<file path="src/rtl/alu_sequencer.sv">
// alu_sequencer: runs a small loaded program against an external registered ALU,
// writing each result back into a 4-entry register file and pulsing done at the end.
module alu_sequencer #(
    parameter int PROG_DEPTH = 16,
    parameter int PA_W       = 4,
    parameter int ALU_LAT    = 1
) (
    input  logic            clk,
    input  logic            rst_n,
    input  logic            prog_we,
    input  logic [PA_W-1:0] prog_addr,
    input  logic [15:0]     prog_data,
    input  logic [PA_W:0]   prog_len,
    input  logic            start,
    output logic            busy,
    output logic            done,
    output logic [7:0]      alu_a,
    output logic [7:0]      alu_b,
    output logic [3:0]      alu_opcode,
    input  logic [7:0]      alu_res,
    input  logic [1:0]      reg_sel,
    output logic [7:0]      reg_rdata,
    output logic [7:0]      last_res
);
    localparam int CW = (ALU_LAT > 1) ? $clog2(ALU_LAT) : 1;
    localparam logic [PA_W:0] DEPTH = (PA_W+1)'(PROG_DEPTH);

    typedef enum logic [2:0] {IDLE, FETCH, ISSUE, WAIT, WB, DONE} state_t;

    state_t          state, state_nx;
    logic [15:0]     mem [PROG_DEPTH];
    logic [15:0]     ir;
    logic [PA_W-1:0] pc;
    logic [PA_W:0]   len, len_clamped;
    logic [7:0]      rf [4];
    logic [CW-1:0]   cnt;
    logic            cnt_end, last_instr;

    assign len_clamped = (prog_len > DEPTH) ? DEPTH : prog_len;
    assign cnt_end     = cnt == CW'(ALU_LAT - 1);
    assign last_instr  = (PA_W+1)'(pc) + (PA_W+1)'(1) == len;
    assign reg_rdata   = rf[reg_sel];

    always_ff @(posedge clk or negedge rst_n)
        if (!rst_n) state <= IDLE;
        else        state <= state_nx;

    always_comb begin
        state_nx = state;
        busy     = state != IDLE;
        done     = state == DONE;
        case (state)
            IDLE:    if (start) state_nx = (len_clamped != '0) ? FETCH : DONE;
            FETCH:   state_nx = ISSUE;
            ISSUE:   state_nx = WAIT;
            WAIT:    if (cnt_end) state_nx = WB;
            WB:      state_nx = last_instr ? DONE : FETCH;
            DONE:    state_nx = IDLE;
            default: state_nx = IDLE;
        endcase
    end

    // Program memory keeps its contents across reset.
    always_ff @(posedge clk)
        if (state == IDLE && prog_we) mem[prog_addr] <= prog_data;

    always_ff @(posedge clk or negedge rst_n) begin
        if (!rst_n) begin
            pc         <= '0;
            len        <= '0;
            ir         <= '0;
            cnt        <= '0;
            alu_a      <= '0;
            alu_b      <= '0;
            alu_opcode <= '0;
            last_res   <= '0;
            rf         <= '{default: '0};
        end else begin
            case (state)
                IDLE: if (start) begin
                    len <= len_clamped;
                    pc  <= '0;
                end
                FETCH: ir <= mem[pc];
                ISSUE: begin
                    alu_a      <= rf[ir[9:8]];
                    alu_b      <= ir[7:0];
                    alu_opcode <= ir[15:12];
                    cnt        <= '0;
                end
                WAIT: if (!cnt_end) cnt <= cnt + CW'(1);
                WB: begin
                    rf[ir[11:10]] <= alu_res;
                    last_res      <= alu_res;
                    if (!last_instr) pc <= pc + PA_W'(1);
                end
                default: ;
            endcase
        end
    end
endmodule

</file>
<file path="config.mk">
export PLATFORM = ihp-sg13g2
export DESIGN_NAME = alu_sequencer
export DESIGN_NICKNAME = d
export VERILOG_FILES = /design/src/rtl/alu_sequencer.sv
export SDC_FILE = /design/constraint.sdc
export NUM_CORES = 1
export LEC_CHECK = 0
export ABC_AREA = 1
export CAP_MARGIN = 10
export CORE_MARGIN = 24
export CORE_UTILIZATION = 35
export CTS_CLUSTER_DIAMETER = 200
export CTS_CLUSTER_SIZE = 7
export DETAILED_ROUTE_END_ITERATION = 6
export DONT_BUFFER_PORTS = 1
export PLACE_DENSITY = 0.47
export SLEW_MARGIN = 10
export SYNTH_ARGS = -nofsm -noshare
export SYNTH_HDL_FRONTEND = slang
export SYNTH_SLANG_ARGS = --single-unit
</file>
<file path="constraint.sdc">
create_clock -name clk -period 1.5 [get_ports clk]
set_input_delay 0.075 -clock clk [delete_from_list [all_inputs] [get_ports clk]]
set_output_delay 0.075 -clock clk [all_outputs]
set_load 0.02 [all_outputs]
</file>
* Word-level counts from Yosys, hierarchy flattened
Memories as Yosys holds them, arrays and structs flattened. A register that Yosys moved wholly into a read port is not among the register bits. Index checks and enable logic that the tools add are counted.
Storage, ports and cells: register bits 73, bits in latches 0, bits in writable memories 256, memory bits (read-only) 0, bits of input ports 39, output and inout bits 38, memories 1
Memory list:
- mem | words 16, bits a word 16, read ports 1, clocked after Yosys merged registers in 1, write ports 1, line 31 | logic [15:0] mem [PROG_DEPTH];
Operators by class: $add $sub $neg 3, $mul 0, div/mod/pow operators 0, order comparisons 5, eq/ne operators 9, shift-type cells 0, mux-type cells 22, bitwise logic cells 3, reductions and logical operators 11
Operators by type and width (number):
- $mux 8 | 5
- $bmux 8 s2 | 2
- $bwmux 32 | 1
- $demux 8 s2 | 1
- $pmux 3 s5 | 1
- $mux 3 | 4
- $ge 3x3->1 const B | 3
- $not 2->3 | 3
- $mux 4 | 2
- $pmux 4 s2 | 1
- $eq 3x2->1 const B | 2
- $eq 3x3->1 const B | 2
- $ne 2x2->1 const B | 3
- $add 4x1->5 const B | 1
- $eq 5x5->1 | 1
- $gt 5x5->1 const B | 1
- $mux 5 | 1
- $reduce_bool 5->1 | 1
- $add 4x1->4 const B | 1
- $reduce_and 2->1 | 2
- $reduce_bool 2->1 | 2
- $eq 3x1->1 const B | 1
- $logic_not 3->1 | 1
- $lt 3x1->1 const B | 1
- 7 further kinds | 10

* Logic depth before layout (Yosys ltp)
Gate-level depths: netlist of the first run.
depth after elaboration 6, depth in mapped cells 12, gate-level depth less buffers 11

* Worst setup path before layout of the first run
No wires, ideal clock.
kind register to register, from register state[0], to memory mem[5][10], setup time 128 ps, arrival 957 ps, slack 415 ps, stages on the path, launching flop included 11, path buffers 2, clock period less this slack 1085 ps, cells stage by stage dfrbpq_1 > nor2_2 > inv_1 > nor2_2 > nand2_2 > nor2b_2 > and2_1 > buf_2 > nand2_2 > buf_4 > o21ai_1
Between the ends: word-level cells in the longest chain between the ends 4
RTL lines:
- start: declaration | line 30 | state_t state, state_nx;
- start signal: assignment | line 46 | else state <= state_nx;
- $logic_not 3->1 | line 65 | if (state == IDLE && prog_we) mem[prog_addr] <= prog_data;
- $logic_and 1x1->1 | line 65
- $mux 1 | line 65
- $mux 1 (not written as such) | line 65
- end: declaration | line 31
Every way passes these cells.

* Final worst setup path of the first run
from register state[0], to register len[3]
Between the ends: word-level cells in the longest chain between the ends 2
RTL lines:
- $logic_not 3->1 | line 79 | case (state)
- $reduce_and 2->1 (no line)
- end signal: assignment | line 81 | len <= len_clamped;
- end: declaration | line 34 | logic [PA_W:0] len, len_clamped;
Every way passes these cells. A chain may end at the register's enable or synchronous reset.

==> results of run 1 <==
cells in the mapped netlist, drive strengths merged, types with 3 or more instances:
cell type	count	area, um^2
dfrbpq	344	16900
o21ai	341	3090
nand3	135	1220
nor3	3	41.7
buf	137	1400
inv	95	519
a22oi	18	195
nor2b	4	39.9
nand2	472	3490
mux2	14	254
nand2b	92	835
a21oi	118	1070
xnor2	4	58.1
nor2	44	327
final cells by class:
| class | instances | area [um^2] |
|---|---|---|
| fillers | 5117 | 47200 |
| flip-flops and latches | 344 | 16900 |
| multi-input cells | 1253 | 10700 |
| repair buffers | 280 | 3110 |
| clock buffers | 66 | 2990 |
| tie cells | 256 | 1860 |
| inverters | 95 | 519 |
| clock inverters | 1 | 5.44 |
registers in the layout, summed over array words and instances (netlist names):
name and flops:
state 3, mem 256, alu_opcode 4, alu_a 8
alu_b 8, len 5, pc 4, ir 16
rf 32, last_res 8
power by group:
group | switching (mW) | internal, mW | total [mW]
logic | 3.51 | 2.80 | 6.32
registers | 1.71 | 18.2 | 19.9
clock network | 3.03 | 6.38 | 9.42
total | 8.25 | 27.4 | 35.6
metal layers:
layer | up-vias | GRT usage (%) | share of wire (%)
Metal5 | - | 0 | 0
Metal1 | 6992 | - | -
Metal4 | 0 | 0.0299 | 1.4
Metal2 | 6150 | 18.3 | 51
Metal3 | 140 | 13.7 | 48
per-stage QoR:
step                      hold slack, ps  setup slack [ps]  cells  instance area (um^2)  total power, mW
after global routing                4.88             -54.3   2295                 36100             37.4
after CTS                           -135             0.961   2278                 35800             35.7
final                               20.6              47.6   2295                 36100             35.6
after global placement               209              29.0   2181                 32300             26.1
after floorplan                      172               415   2085                 31400             23.9
after detailed placement             208             -2.28   2181                 32300             26.2
layout by cell type, fill, tap and decap left out:
master         instances
buf_4                 33
buf_1                146
dlygate4sd3_1         26
o21ai_1              341
a21oi_1              118
nor2b_2                1
tiehi                256
xnor2_1                4
nand2_1              453
nand2_2               19
inv_1                 95
nor3_1                 1
nand3b_1               2
nor2b_1                3
and3_1                 2
nor3_2                 2
buf_8                 27
nand2b_1              92
a22oi_1               18
inv_2                  1
nor2_1                42
nand4_1                1
mux2_1                14
and2_2                 2
a21o_1                 1
dfrbpq_1             344
nor2_2                 2
buf_2                 46
nand3_1              135
buf_16                68
cells by family (layout without fill, tap and decap cells):
kind of cell    after synthesis  count (layout)
other cells                   1             256
simple gates                757             757
flops                       344             344
buf+inv                     232             442
compound gates              478             478
xor+xnor                      4               4
mux                          14              14
critical path, cell delays in order (launching register included):
cell,delay [ps]
dfrbpq_1,210
nor2_2,90
inv_1,70
nor2_2,90
nand2_1,190
nor2_1,130
inv_1,90
o21ai_1,90
dlygate4sd3_1,380
path summary, 6_finish.rpt:
check / startpoint / end
worst min-delay path: rst_n / rf[15]
worst max register to register: state[0] / len[3]
min in group clk: prog_data[9] / mem[5][9]
worst min register to register: mem[1][1] / mem[1][1]
max in group asynchronous: rst_n / ir[13]
worst max-delay path: state[0] / len[3]
repair_timing:
action                                  4_1_cts  5_1_grt
hold buffers                                 26        2
endpoints found under the hold margin       156       46
setup buffers                                 4       15
endpoints found under the setup margin        6       92
gates resized for setup                       0       14
pin swaps                                     0        4
==> metrics, run 1 <==
Setup Viol. Count Final 0; register area share after synthesis 57.1%; unrepaired setup endpoints after global routing yes; Tapcells 0; Area Growth Syn to Fin 22.2%; post-DR vias/cell between 5 and 6; combinational family with the most area after synthesis simple AND/OR/NAND/NOR gates; GRT Residual Overflow 0; CTS tree done; Compound-Gate Fraction of Synth Area around 15%; H-tree levels 3; Wirelength per Cell 30.1 um; Slew Viols, Final 0; share of cells above drive strength 1 8.76%; antenna fix cells 0; Clk Latency, worst-skew pair 290 ps; crit path launch type flop; simple-gate share of the synthesized area 20.5%; clock root buffer buf_16; vias 13282; max-fanout violation count 2; pin count of the biggest net entering global routing just under 90; Inserted Clock Buffers 59; outcome complete, but fails checks; WL final between 60 and 70 mm; Rows 76; Initial Utilization 35.4%; FF+latch count, synth 344; DIE AREA between 100000 and 150000 um^2; DRC viols 0; Ports 77; Global Route Usage Sum 7.91%; DR pass1 iterations 4; chip width ~340 um; Longest Clk Path Bufs 3; Final ANT Viol Nets 0; crit path kind flop to flop; initial antenna violation count 0; Hold Path Class primary input to async pin; clock transition at the registers of the reported paths about 20 ps; GPL Wtd Cong ~0.47; Mapped Area 29500 um^2; mux contribution to synthesized area less than 1%; Yosys cell types 27; pwr dens roughly 990 nW/um^2; synth warn 1; first-pass GRT wire length approximately 100 mm; crit path max fanout 7; Metal4 Wirelength 997 um; worst slew pin tran between 200 and 300 ps; height of the chip 338 um; fin crit period between 1000 and 1500 ps; Clock Skew ~6.4 ps; FF-to-FF setup slack 50 ps; Metal2 WL 35.2 mm; failing checks fanout limit; via count of the first global-routing pass between 10000 and 15000; crit path DAT between 1500 and 2000 ps; WL Metal3 32.8 mm; Max-Cap Viols 0; reg2reg path depth 8; Core Region 83300 um^2; Synth Flop Type dfrbpq_1; Max Freq between 600 and 700 MHz; syn_area_per_cell 16.1 um^2; P_leak around 3200 nW; clock sink count about 340; Layout Utilization 43.3%; Peak VDD IR a little over 20000 uV; XOR/XNOR share of the synthesized area 0.197%; Fin. Hold Viols 0; TNS Setup 0 ps; Setup crit end kind flop; DP HPWL roughly 52 mm; # port buffers 0; Crit path required time approximately 1700 ps; initial DRC count between 500 and 600; Rel. slew slack between 80% and 90%; Synth Instances between 1500 and 2000; # nets final around 2300; Tcrit/Tclk final between 90% and 100%
Note: power is estimated with default switching activity, not from simulation.
==> inputs of run 2 (changes only) <==
--- a/config.mk
+++ b/config.mk
@@ -8,12 +8,12 @@
 export ABC_AREA = 1
 export CAP_MARGIN = 10
 export CORE_MARGIN = 24
-export CORE_UTILIZATION = 35
+export CORE_UTILIZATION = 46
 export CTS_CLUSTER_DIAMETER = 200
 export CTS_CLUSTER_SIZE = 7
 export DETAILED_ROUTE_END_ITERATION = 6
 export DONT_BUFFER_PORTS = 1
-export PLACE_DENSITY = 0.47
+export PLACE_DENSITY = 0.59
 export SLEW_MARGIN = 10
 export SYNTH_ARGS = -nofsm -noshare
 export SYNTH_HDL_FRONTEND = slang
==> run 2 against run 1 <==
  * The run still ends with fanout limit unresolved
  * Combinational power is 0.8% lower
  * Wire length is 6.4% lower
  * Clock-buffer cell count stayed put
==> metrics, run 2 (synthesized netlist as in run 1, its figures left out) <==
Tcrit/Tclk final a little over nine tenths; GRT Metal2 Usage a little over a fifth; fill count about 3400; HP Start prog_data[8]; Final ANT Viol Nets 0; post-DR vias/cell between 5 and 6; reg-to-reg endpoint mem[4][6]; Longest Clk Path Bufs 3; routing usage on Metal4 0.156%; crit path max fanout 6; Max-Cap Viols 0; max reg flops between 200 and 300; DRC viols 0; Clock Skew roughly 9 ps; Setup crit end kind flop; GRT Residual Overflow 0; Initial Utilization a little under half; pin count of the biggest net entering global routing 89; share of cells above drive strength 1 under 10%; Hold Crit Depth 2; Fin. Hold Viols 0; antenna fix cells 0; commonest non-fill, non-tap cell in the layout nand2_1; FF-to-FF setup slack roughly 23 ps; Inserted Clock Buffers 59; Core Region 63100 um^2; initial antenna violation count 0; H-tree levels 3; Register Area ~17000 um^2; Area Growth Syn to Fin 21.2%; CTS tree done; Min-Delay Endpoint mem[4][8]; max-fanout violation count 1; Max Freq about 680 MHz; unrepaired setup endpoints after global routing yes; first-pass GRT wire length slightly below 100 mm; # port buffers 0; vias roughly 13000; chip width 301 um; clock transition at the registers of the reported paths approximately 30 ps; P_leak 1920 nW; clock root buffer buf_8; Rows 66; GPL Wtd Cong around 0.48; Wirelength per Cell around 28 um; Multi-input gate area around 11000 um^2; Rel. slew slack around 90%; DP HPWL 47.2 mm; Clk Latency, worst-skew pair between 300 and 400 ps; pwr dens roughly 1000 nW/um^2; height of the chip 301 um; WL final 64.6 mm; clock sink count between 300 and 400; Ports just under 80; Peak VDD IR 30800 uV; Tapcells 0; DIE AREA between 90000 and 100000 um^2; worst slew pin tran slightly below 300 ps; Final Power between 30 and 40 mW; reg2reg path depth 11; Layout Utilization approximately 57%; via count of the first global-routing pass approximately 14000; GRT busiest layer Metal2; crit path launch type flop; Critical path origin state[0]; Global Route Usage Sum 9.19%; Largest regs mem x256, rf x32, ir x16; crit path DAT approximately 1700 ps; Largest Register mem; worst r2r src state[0]; failing checks fanout limit; TNS Setup 0 ps; crit path kind flop to flop; outcome complete, but fails checks; Metal3 Use GR 15.9%; Hold Path Class primary input to flop; Setup Viol. Count Final 0; Slew Viols, Final 0; fin crit period 1480 ps; leading cell types in the layout, fill and taps excluded nand2_1, dfrbpq_1, o21ai_1; initial DRC count 607; # nets final around 2300; DR pass1 iterations 5; Crit path required time ~1700 ps
-- run 2: cell types whose count changed in the layout (fill, tap and decap cells not counted) --
| cell | before | now |
|---|---|---|
| buf_2 | 46 | 77 |
| buf_16 | 68 | 58 |
| buf_8 | 27 | 19 |
| buf_1 | 146 | 139 |
| dlygate4sd3_1 | 26 | 33 |
| nand2_1 | 453 | 449 |
| nand2_2 | 19 | 23 |
| buf_4 | 33 | 30 |
| dfrbpq_1 | 344 | 342 |
| dfrbpq_2 | 0 | 2 |
| inv_1 | 95 | 94 |
| inv_2 | 1 | 2 |
-- run 2: area by class of cell --
type / instances / area share (%)
clock buffer: 66 / 7.83
inverter: 95 / 1.46
sequential: 344 / 47.2
multi-input combinational: 1253 / 30.1
clock inverter: 1 / 0.0152
tie: 256 / 5.20
timing repair buffer: 290 / 8.29
-- run 2: power by group --
part	switching, mW	internal [mW]
clock network	2.90	5.92
registers	1.71	18.2
logic	3.56	2.71
total	8.18	26.8
-- run 2: critical path: stages, from the launching register on --
cell	delay (ps)
dfrbpq_2	200
nor2_2	90
inv_2	50
nor2_2	90
nand2_2	120
buf_1	110
nor2b_2	70
and2_2	150
nand2_2	110
buf_8	130
buf_1	110
o21ai_1	110
-- run 2: how the worst max path moves through the flow --
stage	endpoint	slack, ps
finish	mem[4][6]	20
global route	mem[4][6]	-80
CTS	mem[12][8]	0.9
floorplan	mem[5][10]	420
detailed placement	ir[8]	-60
global placement	ir[8]	-50
-- run 2: stage by stage --
stage	worst slack, ps	hold WS, ps	cells	area, um^2
2_1_floorplan	415	172	2085	31400
3_3_place_gp	-53.6	209	2169	31900
3_5_place_dp	-58.1	207	2169	31900
4_1_cts	0.918	-150	2273	35300
5_1_grt	-79.1	3.09	2305	35700
6_report	23.3	27.5	2305	35700
-- run 2: per-layer routing --
metal / up-vias / wire length, um
Metal1: 7016 / -
Metal2: 6198 / 32200
Metal3: 257 / 30400
Metal4: 4 / 1970
Metal5: - / 44
-- run 2: timing repair --
item                                    4_1_cts  5_1_grt
hold endpoints to repair                    155       86
gates resized for setup                       4       33
pin swaps                                     0        3
hold buffers                                 31        3
endpoints found under the setup margin        9      190
setup buffers                                 6       29
==> inputs of run 3 (changes only) <==
--- a/config.mk
+++ b/config.mk
@@ -6,14 +6,16 @@
 export NUM_CORES = 1
 export LEC_CHECK = 0
 export ABC_AREA = 1
+export BUFFER_PORTS_ARGS = -buffer_cell sg13g2_buf_2
 export CAP_MARGIN = 10
+export CELL_PAD_IN_SITES_DETAIL_PLACEMENT = 2
+export CELL_PAD_IN_SITES_GLOBAL_PLACEMENT = 2
 export CORE_MARGIN = 24
-export CORE_UTILIZATION = 46
+export CORE_UTILIZATION = 41
 export CTS_CLUSTER_DIAMETER = 200
 export CTS_CLUSTER_SIZE = 7
 export DETAILED_ROUTE_END_ITERATION = 6
-export DONT_BUFFER_PORTS = 1
-export PLACE_DENSITY = 0.59
+export PLACE_DENSITY = 0.78
 export SLEW_MARGIN = 10
 export SYNTH_ARGS = -nofsm -noshare
 export SYNTH_HDL_FRONTEND = slang
==> run 3 against run 2 <==
  * The flow now finishes without violations
  * Flip-flop and latch count stayed put
  * Hold slack improved by 16 ps
  * Clock-buffer cell count stayed put
  * Final area grew 2.5%
  * Non-clock buffer count rose by 92
  * Setup slack lost 3.2 ps
  * Critical path depth shrank 1
  * Clock power grew 0.9%
  * Critical endpoint is now mem[12][8]
  * Sequential power barely moved
  * Critical path type unchanged
  * Core utilization fell by 5.0 points
  * First-iteration DRC count shrank 1.2%
==> metrics, run 3 (synthesized netlist as in run 1, its figures left out) <==
commonest non-fill, non-tap cell in the layout nand2_1; H-tree levels 3; Clock Skew 9.82 ps; pwr dens between 900 and 1000 nW/um^2; max reg flops 256; Max-Cap Viols 0; max-fanout violation count 0; Tcrit/Tclk final 98.7%; Tapcells 0; DP HPWL between 50 and 60 mm; Final ANT Viol Nets 0; WL final between 70 and 80 mm; worst slack, placed -88.8 ps; Critical path origin state[0]; Largest Register mem; clock root buffer buf_8; Setup crit end kind flop; vias 14042; Crit path required time about 1700 ps; worst r2r src state[0]; P_leak approximately 2300 nW; # nets final ~2400; first-pass GRT wire length 115 mm; fill count around 4500; share of cells above drive strength 1 about an eighth; Longest Clk Path Bufs 3; slowest stage delay, CP ~220 ps; reg2reg path depth 10; Inserted Clock Buffers ~60; TNS Setup 0 ps; pin count of the biggest net entering global routing 9; crit path launch type flop; reg-to-reg endpoint mem[12][8]; Final Cell Area about 37000 um^2; Slew Viols, Final 0; Global Route Usage Sum approximately a tenth; post-DR vias/cell roughly 5.9; Largest regs mem x256, rf x32, ir x16; height of the chip around 320 um; CTS tree done; Final WS setup 20.0 ps; Max Freq 676 MHz; initial DRC count 600; Hold Path Class primary input to flop; initial antenna violation count 0; Rows 70; fin crit period ~1500 ps; chip width about 320 um; DR pass1 iterations 5; FF-to-FF setup slack around 20 ps; crit path max fanout 8; CP bufs+invs 3; Ports slightly below 80; GRT Residual Overflow 0; CP top delay family simple AND/OR/NAND/NOR gates; Hold WS 43.6 ps; Area Growth Syn to Fin 24.1%; Layout Utilization between 50% and 60%; # port buffers 76; Fin. Hold Viols 0; crit path kind flop to flop; DIE AREA roughly 100000 um^2; outcome finished, final reports clean; Setup Viol. Count Final 0; placed inst area between 30000 and 40000 um^2; worst slew pin tran ~350 ps; Worst setup endpoint mem[12][8]; crit path DAT between 1500 and 2000 ps; Peak VDD IR 41600 uV; leading cell types in the layout, fill and taps excluded nand2_1, dfrbpq_1, o21ai_1; Rel. slew slack a little under nine tenths; CP max stage cell dfrbpq_1; antenna fix cells 0; DRC viols 0; Clk Latency, worst-skew pair 350 ps; Initial Utilization 41.6%; clock transition at the registers of the reported paths approximately 30 ps; clock sink count about 340; crit-path cells nor2_2, inv_1, nor2_2, nand2_2, nor2b_2, and2_2, nand2_2, buf_1, buf_2, o21ai_1; Core Region 70900 um^2; Wirelength per Cell roughly 32 um; via count of the first global-routing pass 15206; GPL Wtd Cong 0.475; critical path depth 10
run 3: changes by cell type in the layout (fill, tap and decap cells not counted), sizes merged:
cell         previous run  this run
buf                   323       427
dlygate4sd3            33        21
run 3: worst min-delay path by stage:
stage	from	endpoint	slack, ps	cells past startpoint
floorplan	rst_n	alu_a[0]	170	0
detailed placement	prog_len[0]	len[0]	280	3
global route	prog_data[4]	mem[13][4]	10	3
finish	prog_data[4]	mem[13][4]	40	3
global placement	mem[1][9]	mem[1][9]	280	2
CTS	prog_data[4]	mem[13][4]	7	3
run 3: where the power goes:
group	switching (mW)	internal, mW
combinational	4.34	3.11
sequential	1.60	18.2
clock	2.98	5.91
total	8.92	27.2
run 3: layout make-up:
cell class                 count  area [um^2]  share of cell area [%]
sequential                   344        16900                    46.0
multi-input combinational   1253        10700                    29.3
timing repair buffer         382         3860                    10.5
clock buffer                  66         2800                    7.64
tie                          256         1860                    5.07
inverter                      95          519                    1.42
clock inverter                 1         5.44                  0.0149
run 3: layer usage:
layer | share of wire [%] | GRT usage [%] | wire length (um) | up-vias
Metal1 | - | - | - | 7203
Metal5 | 0.0026 | 0 | 2 | -
Metal4 | 1.8 | 0.0685 | 1410 | 2
Metal3 | 44 | 15.8 | 33700 | 176
Metal2 | 55 | 25.0 | 42100 | 6661
run 3: stage by stage:
step,power [mW],cells
6_report,36.1,2397
5_1_grt,37.7,2397
4_1_cts,36.1,2382
3_5_place_dp,27.1,2279
3_3_place_gp,26.6,2279
2_1_floorplan,23.9,2085
run 3: what timing repair did:
item                       4_1_cts  5_1_grt
setup buffers                   15       15
hold endpoints to repair        45        0
setup endpoints to repair       71      184
hold buffers                    21        0
pin swaps                        3        6
resized for setup                6       43
run 3: worst reg2reg max path: cells and delay by family (launching register included):
family / cells / stage delay, ps
buffers and inverters: 3 / 360
DFF: 1 / 220
and+or+nand+nor: 6 / 650
AOI/OAI and AO/OA: 1 / 120
